--- src/rtl/uart_pkg.sv ---
// Shared UART definitions: receiver state encoding, parity mode constants
// and the half-bit timer reload helper.
package uart_pkg;

  typedef enum logic [2:0] {
    RX_IDLE      = 3'd0,
    RX_START     = 3'd1,
    RX_DATA      = 3'd2,
    RX_PARITY    = 3'd3,
    RX_STOP      = 3'd4,
    RX_WAIT_HIGH = 3'd5
  } uart_rx_state_t;

  localparam int unsigned UART_PARITY_EVEN = 0;
  localparam int unsigned UART_PARITY_ODD  = 1;

  // Timer load on the start edge so the first sample lands mid start bit.
  function automatic int unsigned uart_half_bit(input int unsigned cpb);
    return cpb / 2 - 1;
  endfunction

endpackage

--- src/rtl/uart_sync.sv ---
// Two-flop synchroniser for asynchronous level inputs.
//   clk       : destination clock
//   rst_n     : asynchronous active-low reset, both flops load reset_val
//   async_in  : asynchronous input
//   sync_out  : synchronised output (two clk cycles of latency)
module uart_sync #(
  parameter int unsigned      width     = 1,
  parameter logic [width-1:0] reset_val = '0
) (
  input  logic             clk,
  input  logic             rst_n,
  input  logic [width-1:0] async_in,
  output logic [width-1:0] sync_out
);

  logic [width-1:0] meta_q;

  // First flop may go metastable; second flop gives it a cycle to resolve.
  always_ff @(posedge clk or negedge rst_n) begin
    if (!rst_n) begin
      meta_q   <= reset_val;
      sync_out <= reset_val;
    end else begin
      meta_q   <= async_in;
      sync_out <= meta_q;
    end
  end

endmodule

--- src/rtl/uart_rx_framed.sv ---
// Framed UART receiver with mid-bit sampling, start-glitch rejection,
// stop-bit framing check, optional parity check and a valid/ready output
// register with sticky overrun.
//
// Build option: define UART_RX_PARITY_EN to add one parity bit per frame
// (checked against parity_odd); otherwise out_parity_err stays 0.
//
// Ports:
//   ser_clk        : sole clock
//   rst_n          : asynchronous active-low reset
//   SER_TX         : asynchronous serial line, idles high
//   out_data       : received word (LSB first on the line)
//   out_valid      : out_data holds an unconsumed word
//   out_ready      : consumer accepts the word when out_valid && out_ready
//   out_frame_err  : held word's stop bit sampled low
//   out_parity_err : held word failed parity
//   out_overrun    : sticky, a word was dropped because the register was full
module uart_rx_framed
  import uart_pkg::*;
#(
  parameter int unsigned clocks_per_bit = 4,
  parameter int unsigned data_bits      = 8,
  parameter int unsigned parity_odd     = 0
) (
  input  logic                 ser_clk,
  input  logic                 rst_n,
  input  logic                 SER_TX,
  output logic [data_bits-1:0] out_data,
  output logic                 out_valid,
  input  logic                 out_ready,
  output logic                 out_frame_err,
  output logic                 out_parity_err,
  output logic                 out_overrun
);

  localparam int unsigned TIMER_W = $clog2(clocks_per_bit);
  localparam int unsigned CNT_W   = $clog2(data_bits + 1);

  localparam logic [TIMER_W-1:0] HALF_BIT = TIMER_W'(uart_half_bit(clocks_per_bit));
  localparam logic [TIMER_W-1:0] FULL_BIT = TIMER_W'(clocks_per_bit - 1);
  localparam logic [CNT_W-1:0]   LAST_BIT = CNT_W'(data_bits - 1);

  logic rx;

  uart_rx_state_t       state_q,   state_d;
  logic [TIMER_W-1:0]   timer_q,   timer_d;
  logic [CNT_W-1:0]     bit_cnt_q, bit_cnt_d;
  logic [data_bits-1:0] shift_q,   shift_d;

  logic [data_bits-1:0] out_data_d;
  logic                 out_valid_d;
  logic                 out_frame_err_d;
  logic                 out_parity_err_d;
  logic                 out_overrun_d;

  logic sample;
  logic handshake;

`ifdef UART_RX_PARITY_EN
  localparam logic ODD_PAR = (parity_odd == UART_PARITY_ODD);
  logic par_q,     par_d;
  logic par_err_q, par_err_d;
`else
  logic unused_parity_odd;
  assign unused_parity_odd = (parity_odd == UART_PARITY_ODD);
`endif

  // Line idles high, so the synchroniser resets to 1 to avoid a false start.
  uart_sync #(
    .width     (1),
    .reset_val (1'b1)
  ) u_sync (
    .clk      (ser_clk),
    .rst_n    (rst_n),
    .async_in (SER_TX),
    .sync_out (rx)
  );

  assign sample    = (timer_q == '0);
  assign handshake = out_valid & out_ready;

  // State and datapath registers.
  always_ff @(posedge ser_clk or negedge rst_n) begin
    if (!rst_n) begin
      state_q        <= RX_IDLE;
      timer_q        <= '0;
      bit_cnt_q      <= '0;
      shift_q        <= '0;
      out_data       <= '0;
      out_valid      <= 1'b0;
      out_frame_err  <= 1'b0;
      out_parity_err <= 1'b0;
      out_overrun    <= 1'b0;
`ifdef UART_RX_PARITY_EN
      par_q          <= 1'b0;
      par_err_q      <= 1'b0;
`endif
    end else begin
      state_q        <= state_d;
      timer_q        <= timer_d;
      bit_cnt_q      <= bit_cnt_d;
      shift_q        <= shift_d;
      out_data       <= out_data_d;
      out_valid      <= out_valid_d;
      out_frame_err  <= out_frame_err_d;
      out_parity_err <= out_parity_err_d;
      out_overrun    <= out_overrun_d;
`ifdef UART_RX_PARITY_EN
      par_q          <= par_d;
      par_err_q      <= par_err_d;
`endif
    end
  end

  // Next-state, bit sampling and output register update.
  always_comb begin
    state_d          = state_q;
    timer_d          = timer_q;
    bit_cnt_d        = bit_cnt_q;
    shift_d          = shift_q;
    out_data_d       = out_data;
    out_valid_d      = out_valid;
    out_frame_err_d  = out_frame_err;
    out_parity_err_d = out_parity_err;
    out_overrun_d    = out_overrun;
`ifdef UART_RX_PARITY_EN
    par_d            = par_q;
    par_err_d        = par_err_q;
`endif

    // A handshake frees the register; a delivery below may refill it.
    if (handshake) begin
      out_valid_d   = 1'b0;
      out_overrun_d = 1'b0;
    end

    // Bit timer only runs while a frame is being sampled.
    if (state_q inside {RX_START, RX_DATA, RX_PARITY, RX_STOP}) begin
      timer_d = sample ? FULL_BIT : timer_q - TIMER_W'(1);
    end

    case (state_q)
      RX_IDLE: begin
        if (!rx) begin
          state_d = RX_START;
          timer_d = HALF_BIT;
        end
      end

      RX_START: begin
        if (sample) begin
          // High at mid start bit means a glitch: drop silently.
          if (rx) begin
            state_d = RX_IDLE;
          end else begin
            state_d   = RX_DATA;
            bit_cnt_d = '0;
`ifdef UART_RX_PARITY_EN
            par_d     = 1'b0;
`endif
          end
        end
      end

      RX_DATA: begin
        if (sample) begin
          shift_d   = {rx, shift_q[data_bits-1:1]};
          bit_cnt_d = bit_cnt_q + CNT_W'(1);
`ifdef UART_RX_PARITY_EN
          par_d     = par_q ^ rx;
`endif
          if (bit_cnt_q == LAST_BIT) begin
`ifdef UART_RX_PARITY_EN
            state_d = RX_PARITY;
`else
            state_d = RX_STOP;
`endif
          end
        end
      end

`ifdef UART_RX_PARITY_EN
      RX_PARITY: begin
        if (sample) begin
          par_err_d = ((par_q ^ rx) != ODD_PAR);
          state_d   = RX_STOP;
        end
      end
`endif

      RX_STOP: begin
        if (sample) begin
          // Every word is delivered, framing errors included.
          if (!out_valid || out_ready) begin
            out_data_d      = shift_q;
            out_valid_d     = 1'b1;
            out_frame_err_d = ~rx;
`ifdef UART_RX_PARITY_EN
            out_parity_err_d = par_err_q;
`else
            out_parity_err_d = 1'b0;
`endif
          end else begin
            out_overrun_d = 1'b1;
          end
          // A low stop bit (break) must see the line return high first.
          state_d = rx ? RX_IDLE : RX_WAIT_HIGH;
        end
      end

      RX_WAIT_HIGH: begin
        if (rx) begin
          state_d = RX_IDLE;
        end
      end

      default: begin
        state_d = RX_IDLE;
      end
    endcase
  end

endmodule

--- config.mk ---
export PLATFORM = asap7
export DESIGN_NAME = uart_rx_framed
export DESIGN_NICKNAME = d
export VERILOG_FILES = /design/src/rtl/uart_pkg.sv /design/src/rtl/uart_sync.sv /design/src/rtl/uart_rx_framed.sv
export SDC_FILE = /design/constraint.sdc
export NUM_CORES = 1
export LEC_CHECK = 0
export BUFFER_PORTS_ARGS = -buffer_cell BUFx2_ASAP7_75t_R
export CAP_MARGIN = 20
export CELL_PAD_IN_SITES_DETAIL_PLACEMENT = 0
export CELL_PAD_IN_SITES_GLOBAL_PLACEMENT = 1
export CORE_UTILIZATION = 48
export CORNER = TC
export CTS_CLUSTER_DIAMETER = 25
export CTS_CLUSTER_SIZE = 8
export DETAILED_ROUTE_END_ITERATION = 16
export PLACE_DENSITY = 0.86
export REMOVE_ABC_BUFFERS = 1
export SETUP_SLACK_MARGIN = 30.0
export SYNTH_ARGS = -nofsm -noshare
export SYNTH_HDL_FRONTEND = slang
export SYNTH_SLANG_ARGS = --single-unit
--- constraint.sdc ---
# times in ps, capacitances in fF
create_clock -name ser_clk -period 275 [get_ports ser_clk]
set_input_delay 41.25 -clock ser_clk [delete_from_list [all_inputs] [get_ports ser_clk]]
set_output_delay 41.25 -clock ser_clk [all_outputs]
set_load 2 [all_outputs]
==> run metrics, run 1 <==
starting density of the core=50.1%; maximum buffer depth of the clock tree=2; via count=1362; DR vias/cell=5.58; NumNets Final=199; Layout Skew=3.92 ps; M4 usage in global routing=2.65%; Slowest cell on crit path=DFFASRHQNx1; overall routing resource usage=5.88%; Post-DRT Antenna Nets=0; Netlist Area Pre-Place=21.6 sq um; Worst path most repeated cell=NAND2x1; Post-route DRC=0; H-tree depth=2; pin count of the biggest net entering global routing=31; Final Core Density=61.1%; Static Leak=19.3 nW; Root Driver=BUFx2; M2 Track Usage GR=11.7%; max incr delay on CP=79 ps; setup violators final=0; Sink Count=30; grt M3 use=11.5%; Cells after DPL=226; final period utilization=86.3%; Fin. Hold Viols=0; post-layout minimum cycle time=237 ps; CP Buf/Inv Count=0; RD Place Congestion=0.489; Routed wire per std cell=1.34 um; final std cells w/o fill=244; WP data required=309 ps; most frequent cells in the layout=DFFASRHQNx1, TIEHIx1, BUFx2, INVx1, OA21x2; diodes inserted=0; detailed-placement wirelength estimate=234 um; Mean Syn Cell Area=0.155 sq um; top post-synthesis cells by area=DFFASRHQNx1, OA21x2, AOI21x1; Ports=16; chip height=8.70 um; maximum capacitance violations=0; Crit Path Category=register to register; max-slew violations=0; area occupied by multi-input gates=8.35 sq um; RSZ-0062 raised after global routing=false; drt initial violations=30; crit-path cells=NAND2x1 -> OR4x2 -> NAND2x1 -> OA21x2; run status=completed; yosys warns=1; Post-Syn Instances=139; Port Buf Inserts=14; Power Dens Cells=15600 nW/um^2; TritonCTS clock tree=done; fraction of layout cells with a size suffix above 1=36.2%; grt ovf=0; top-area cell type share of the netlist area=52.7%; Core Footprint=43.0 sq um; Hold Crit Class=input port to asynchronous set/reset pin; First-pass DRT Iterations=3; total length of routed wires=327 um; CP arrival=271 ps; stages on the worst setup path=4; Unique masters post-synth=27; first-pass GRT wire length=553 um; P&R area growth vs syn=21.9%; register area=11.4 sq um; VDD IR max=3.03 mV; endpoint type of the worst setup path=register; R2R cell count=4; die width=8.70 um; Slew HR=58.7%; Fillers=214; std cell rows=24; cell family with most CP delay=simple AND/OR/NAND/NOR gates; clock-pin slew on the worst setup and hold paths=28 ps; sequential share of the synthesized area=52.7%; fmax=4210 MHz; most area-hungry cell type in the Yosys netlist=DFFASRHQNx1; Worst Tran Pin Value=132 ps; CTS Buf Count=5; vias in the first global route=1298; clock latency on the worst-skew pair=50 ps; crit start category=register; die area=75.7 sq um; crit path max fanout=9; Synth Register Bits=30; setup_tns=0 ps; gr busiest metal=M2
==> worst paths after layout <==
path | startpoint | to | slack, ps
hold / removal | rst_n | out_frame_err | 10
setup reg to reg | timer_q[1] | bit_cnt_q[0] | 38
max in group asynchronous | rst_n | u_sync.sync_out | 202
hold reg to reg | u_sync.meta_q | u_sync.sync_out | 44
setup / recovery | timer_q[1] | bit_cnt_q[0] | 38
min in group ser_clk | out_ready | out_overrun | 14
==> per-layer routing <==
metal / routed length (um) / part of all wire [%]
M2: 115 / 35
M3: 161 / 49
M4: 36 / 11
M5: 13 / 4.0
M6: 0 / 0
M7: 0 / 0
==> cell families after synthesis <==
logic type	synth area share [%]
DFF	52.7
and+or+nand+nor	18.0
xor gates and xnor gates	2.23
buffers and inverters	8.18
other	0.406
AOI/OAI and AO/OA	18.5
==> cell usage after synthesis (all sizes together) <==
cell and count:
INV 22, AND4 2, TIELO 1, AND5 1, DFFASRHQN 30, OA21 13, TIEHI 1, AND3 4
AOI21 9, AO32 2, NAND2 12, OR2 1, OR3 5, AO21 8, OR4 1, BUF 5
AND2 12, AOI211 1, OA211 3, XNOR2 3, NOR2 2, OAI21 1
==> stage by stage <==
step                hold slack, ps  setup slack [ps]  cell area, sq um  power (mW)
floorplan                     14.6              12.7              22.1       0.283
global route                  8.53              30.2              26.3       0.425
finish                        9.67              37.7              26.3       0.409
CTS                           2.19              30.7              25.9       0.404
detailed placement            47.0              28.9              24.6       0.301
global placement              47.0              33.7              24.6       0.296
==> report_power, final <==
part	total, mW	internal (mW)	switching [mW]
sequential	0.178	0.140	0.0378
clock	0.0920	0.0491	0.0428
combinational	0.140	0.0777	0.0623
total	0.409	0.267	0.143
==> final cells by class <==
type,count,share of cell area [%]
tie,31,5.16
sequential,30,43.3
inverter,22,3.77
timing repair buffer,25,7.60
multi-input combinational,80,31.8
clock buffer,8,3.11
tap,48,5.32
==> state kept, by name, indices dropped and copies added, names as in the netlist <==
name,cells
bit_cnt_q,4
out_data,8
out_frame_err,1
out_overrun,1
out_valid,1
shift_q,8
state_q,3
timer_q,2
u_sync.meta_q,1
u_sync.sync_out,1
==> what timing repair did <==
item,in CTS,in global routing
endpoints found under the hold margin,2,1
resized for setup,0,1
setup endpoints to repair,4,12
hold buffers,2,1
pin swaps,0,0
setup buffers,4,3
Note: power is estimated with default switching activity, not from simulation.
==> run 2: changes to the inputs <==
--- a/config.mk
+++ b/config.mk
@@ -9,12 +9,12 @@
 export CAP_MARGIN = 20
 export CELL_PAD_IN_SITES_DETAIL_PLACEMENT = 0
 export CELL_PAD_IN_SITES_GLOBAL_PLACEMENT = 1
-export CORE_UTILIZATION = 48
+export CORE_UTILIZATION = 43
 export CORNER = TC
 export CTS_CLUSTER_DIAMETER = 25
 export CTS_CLUSTER_SIZE = 8
 export DETAILED_ROUTE_END_ITERATION = 16
-export PLACE_DENSITY = 0.86
+export PLACE_DENSITY = 0.82
 export REMOVE_ABC_BUFFERS = 1
 export SETUP_SLACK_MARGIN = 30.0
 export SYNTH_ARGS = -nofsm -noshare
==> constraint.sdc (replaced) <==
# times in ps, capacitances in fF
create_clock -name ser_clk -period 210 [get_ports ser_clk]
set_input_delay 31.5 -clock ser_clk [delete_from_list [all_inputs] [get_ports ser_clk]]
set_output_delay 31.5 -clock ser_clk [all_outputs]
set_load 0.5 [all_outputs]
==> run 2 against run 1 <==
The flow now finishes with violations (negative setup slack). Non-clock buffer count grew 28. Hold slack got worse by 4.2 ps. Total power up 45%. First-iteration DRC count is 60% lower. Cell count increased by 12%. Fmax up 11%. Clock skew grew 1.2 ps. Clock power up 35%. Die area grew 8.9%. Via count is 11% higher. Largest cell class unchanged.
==> run metrics, run 2 (synthesis gave the netlist of run 1 again) <==
drt initial violations=12 (-60%); placed instance area=26.1 sq um (+6.1%); die width=9.08 um (+4.4%); Final Cell Area=29.9 sq um (+14%); Post-DRT Antenna Nets=0 (unchanged); part of the power in registers=37.4% (-6.0 points); clock share of power=20.9% (-1.6 points); M2 wire length=133 um (+16%); Sink Count=30 (unchanged); crit path max fanout=3 (-6); internal power=0.388 mW (+46%); Cells after DPL=241 (+6.6%); failing checks=negative setup slack; dpl ws=-4.28 ps (-33.2 ps); TritonCTS clock tree=done; Detail Route M3 WL=186 um (+16%); fraction of layout cells with a size suffix above 1=47.8% (+12 points); worst setup margin=-4.71 ps (-42.4 ps); Hold Crit Class=input port to register; Root Driver=BUFx2; pin count of the biggest net entering global routing=26 (-16%); setup_tns=-26.9 ps (-26.9 ps); Fin. Hold Viols=0 (unchanged); Slew HR=64.7% (+6.0 points); Power Dens Cells=19800 nW/um^2 (+27%); RSZ-0062 raised after global routing=true; M4 wire length=27 um (-25%); Layout Skew=5.17 ps (+1.25 ps); max-slew violations=0 (unchanged); maximum capacitance violations=0 (unchanged); Post-route DRC=0 (unchanged); H-tree depth=2 (unchanged); endpoint type of the worst setup path=register; P&R area growth vs syn=38.6%; setup violators final=11 (+11); top flop regs=out_data x8, shift_q x8, bit_cnt_q x4; starting density of the core=45.5% (-4.6 points); commonest non-fill, non-tap cell in the layout=BUFx3; Port Buf Inserts=14 (unchanged); detailed-placement wirelength estimate=247 um (+5.6%); grt ovf=0 (unchanged); clock latency on the worst-skew pair=50 ps (about the same); vias in the first global route=1403 (+8.1%); Static Leak=27.0 nW (+40%); combinational share of power=41.7% (+7.5 points); chip height=9.08 um (+4.4%); most frequent cells in the layout=BUFx3, DFFASRHQNx1, TIEHIx1, INVx1, OA21x2; final std cells w/o fill=274 (+12%); Crit Path Category=register to register; std cell rows=25 (+4.2%); NumNets Final=227 (+14%); Core Footprint=47.4 sq um (+10%); run status=finished with violations; CP arrival=259 ps (-12 ps); WP data required=255 ps (-54 ps); clock-pin slew on the worst setup and hold paths=28 ps (about the same); overall routing resource usage=5.88% (about the same); Routed wire per std cell=1.31 um (-2.5%); fmax=4660 MHz (+11%); post-layout minimum cycle time=215 ps (-22.6 ps); VDD IR max=3.76 mV (+24%); die area=82.5 sq um (+8.9%); first-pass GRT wire length=601 um (+8.7%); Tot Pwr=0.593 mW (+45%); CTS Buf Count=5 (unchanged); net switching power=0.205 mW (+43%); total length of routed wires=358 um (+9.5%); RD Place Congestion=0.491 (+0.47%); DR vias/cell=5.50 (-1.5%); crit start category=register; maximum buffer depth of the clock tree=2 (unchanged); diodes inserted=0 (unchanged); Ports=16 (unchanged); Switching Fraction=34.5% (-0.36 points); via count=1507 (+11%); Worst Tran Pin Value=113 ps (-19.3 ps); final period utilization=102% (+16 points); First-pass DRT Iterations=2 (-1)
==> run 2: routing by layer <==
metal	track usage, %	share of wire [%]
M2	12.0	37
M5	2.44	2.5
M7	0	0
M6	0	0
M4	2.07	7.5
M3	12.2	52
==> run 2: worst paths after layout <==
kind / depth (start not counted) / start / slack [ps] / end
max in group asynchronous: 3 / rst_n / 128 / state_q[2]
setup / recovery: 6 / state_q[0] / -5 / timer_q[0]
min in group asynchronous: 2 / rst_n / 9 / out_data[1]
setup reg to reg: 6 / state_q[0] / -5 / timer_q[0]
hold / removal: 3 / out_ready / 6 / out_overrun
hold reg to reg: 1 / u_sync.meta_q / 47 / u_sync.sync_out
==> run 2: critical path, cell delays in order, from the launching register on <==
cell         delay, ps
DFFASRHQNx1         68
BUFx3               27
BUFx6f              19
NAND2x2              9
OR3x1               26
OA211x2             37
AO21x1              23
==> run 2: per-stage QoR <==
stage / utilization [%] / hold WS [ps]
6_report: 63.1 / 5.51
5_1_grt: 63.1 / 2.12
4_1_cts: 60.7 / 2.89
3_5_place_dp: 55.0 / 37.0
3_3_place_gp: 55.0 / 37.1
2_1_floorplan: - / 4.83
==> run 2: what timing repair did <==
action | CTS | global route
hold buffers | 4 | 0
pin swaps | 12 | 7
setup endpoints to repair | 29 | 39
hold endpoints to repair | 24 | 0
resized for setup | 17 | 10
setup buffers | 9 | 11
cloned | 1 | 0
==> run 2: power groups by stage <==
stage | combinational, mW | clock [mW] | sequential [mW]
floorplan | 0.134 | 0 | 0.236
global placement | 0.186 | 0 | 0.228
detailed placement | 0.193 | 0 | 0.229
CTS | 0.245 | 0.127 | 0.222
global route | 0.258 | 0.131 | 0.225
finish | 0.247 | 0.124 | 0.222
==> run 2: final cells by class <==
class,count,area (sq um)
Sequential cell,30,11.4
Clock buffer,7,0.773
Tap cell,50,1.46
Multi-Input combinational cell,80,8.72
Clock inverter,1,0.0729
Timing Repair Buffer,53,5.12
Tie cell,31,1.36
Inverter,22,1.02
Fill cell,240,17.5
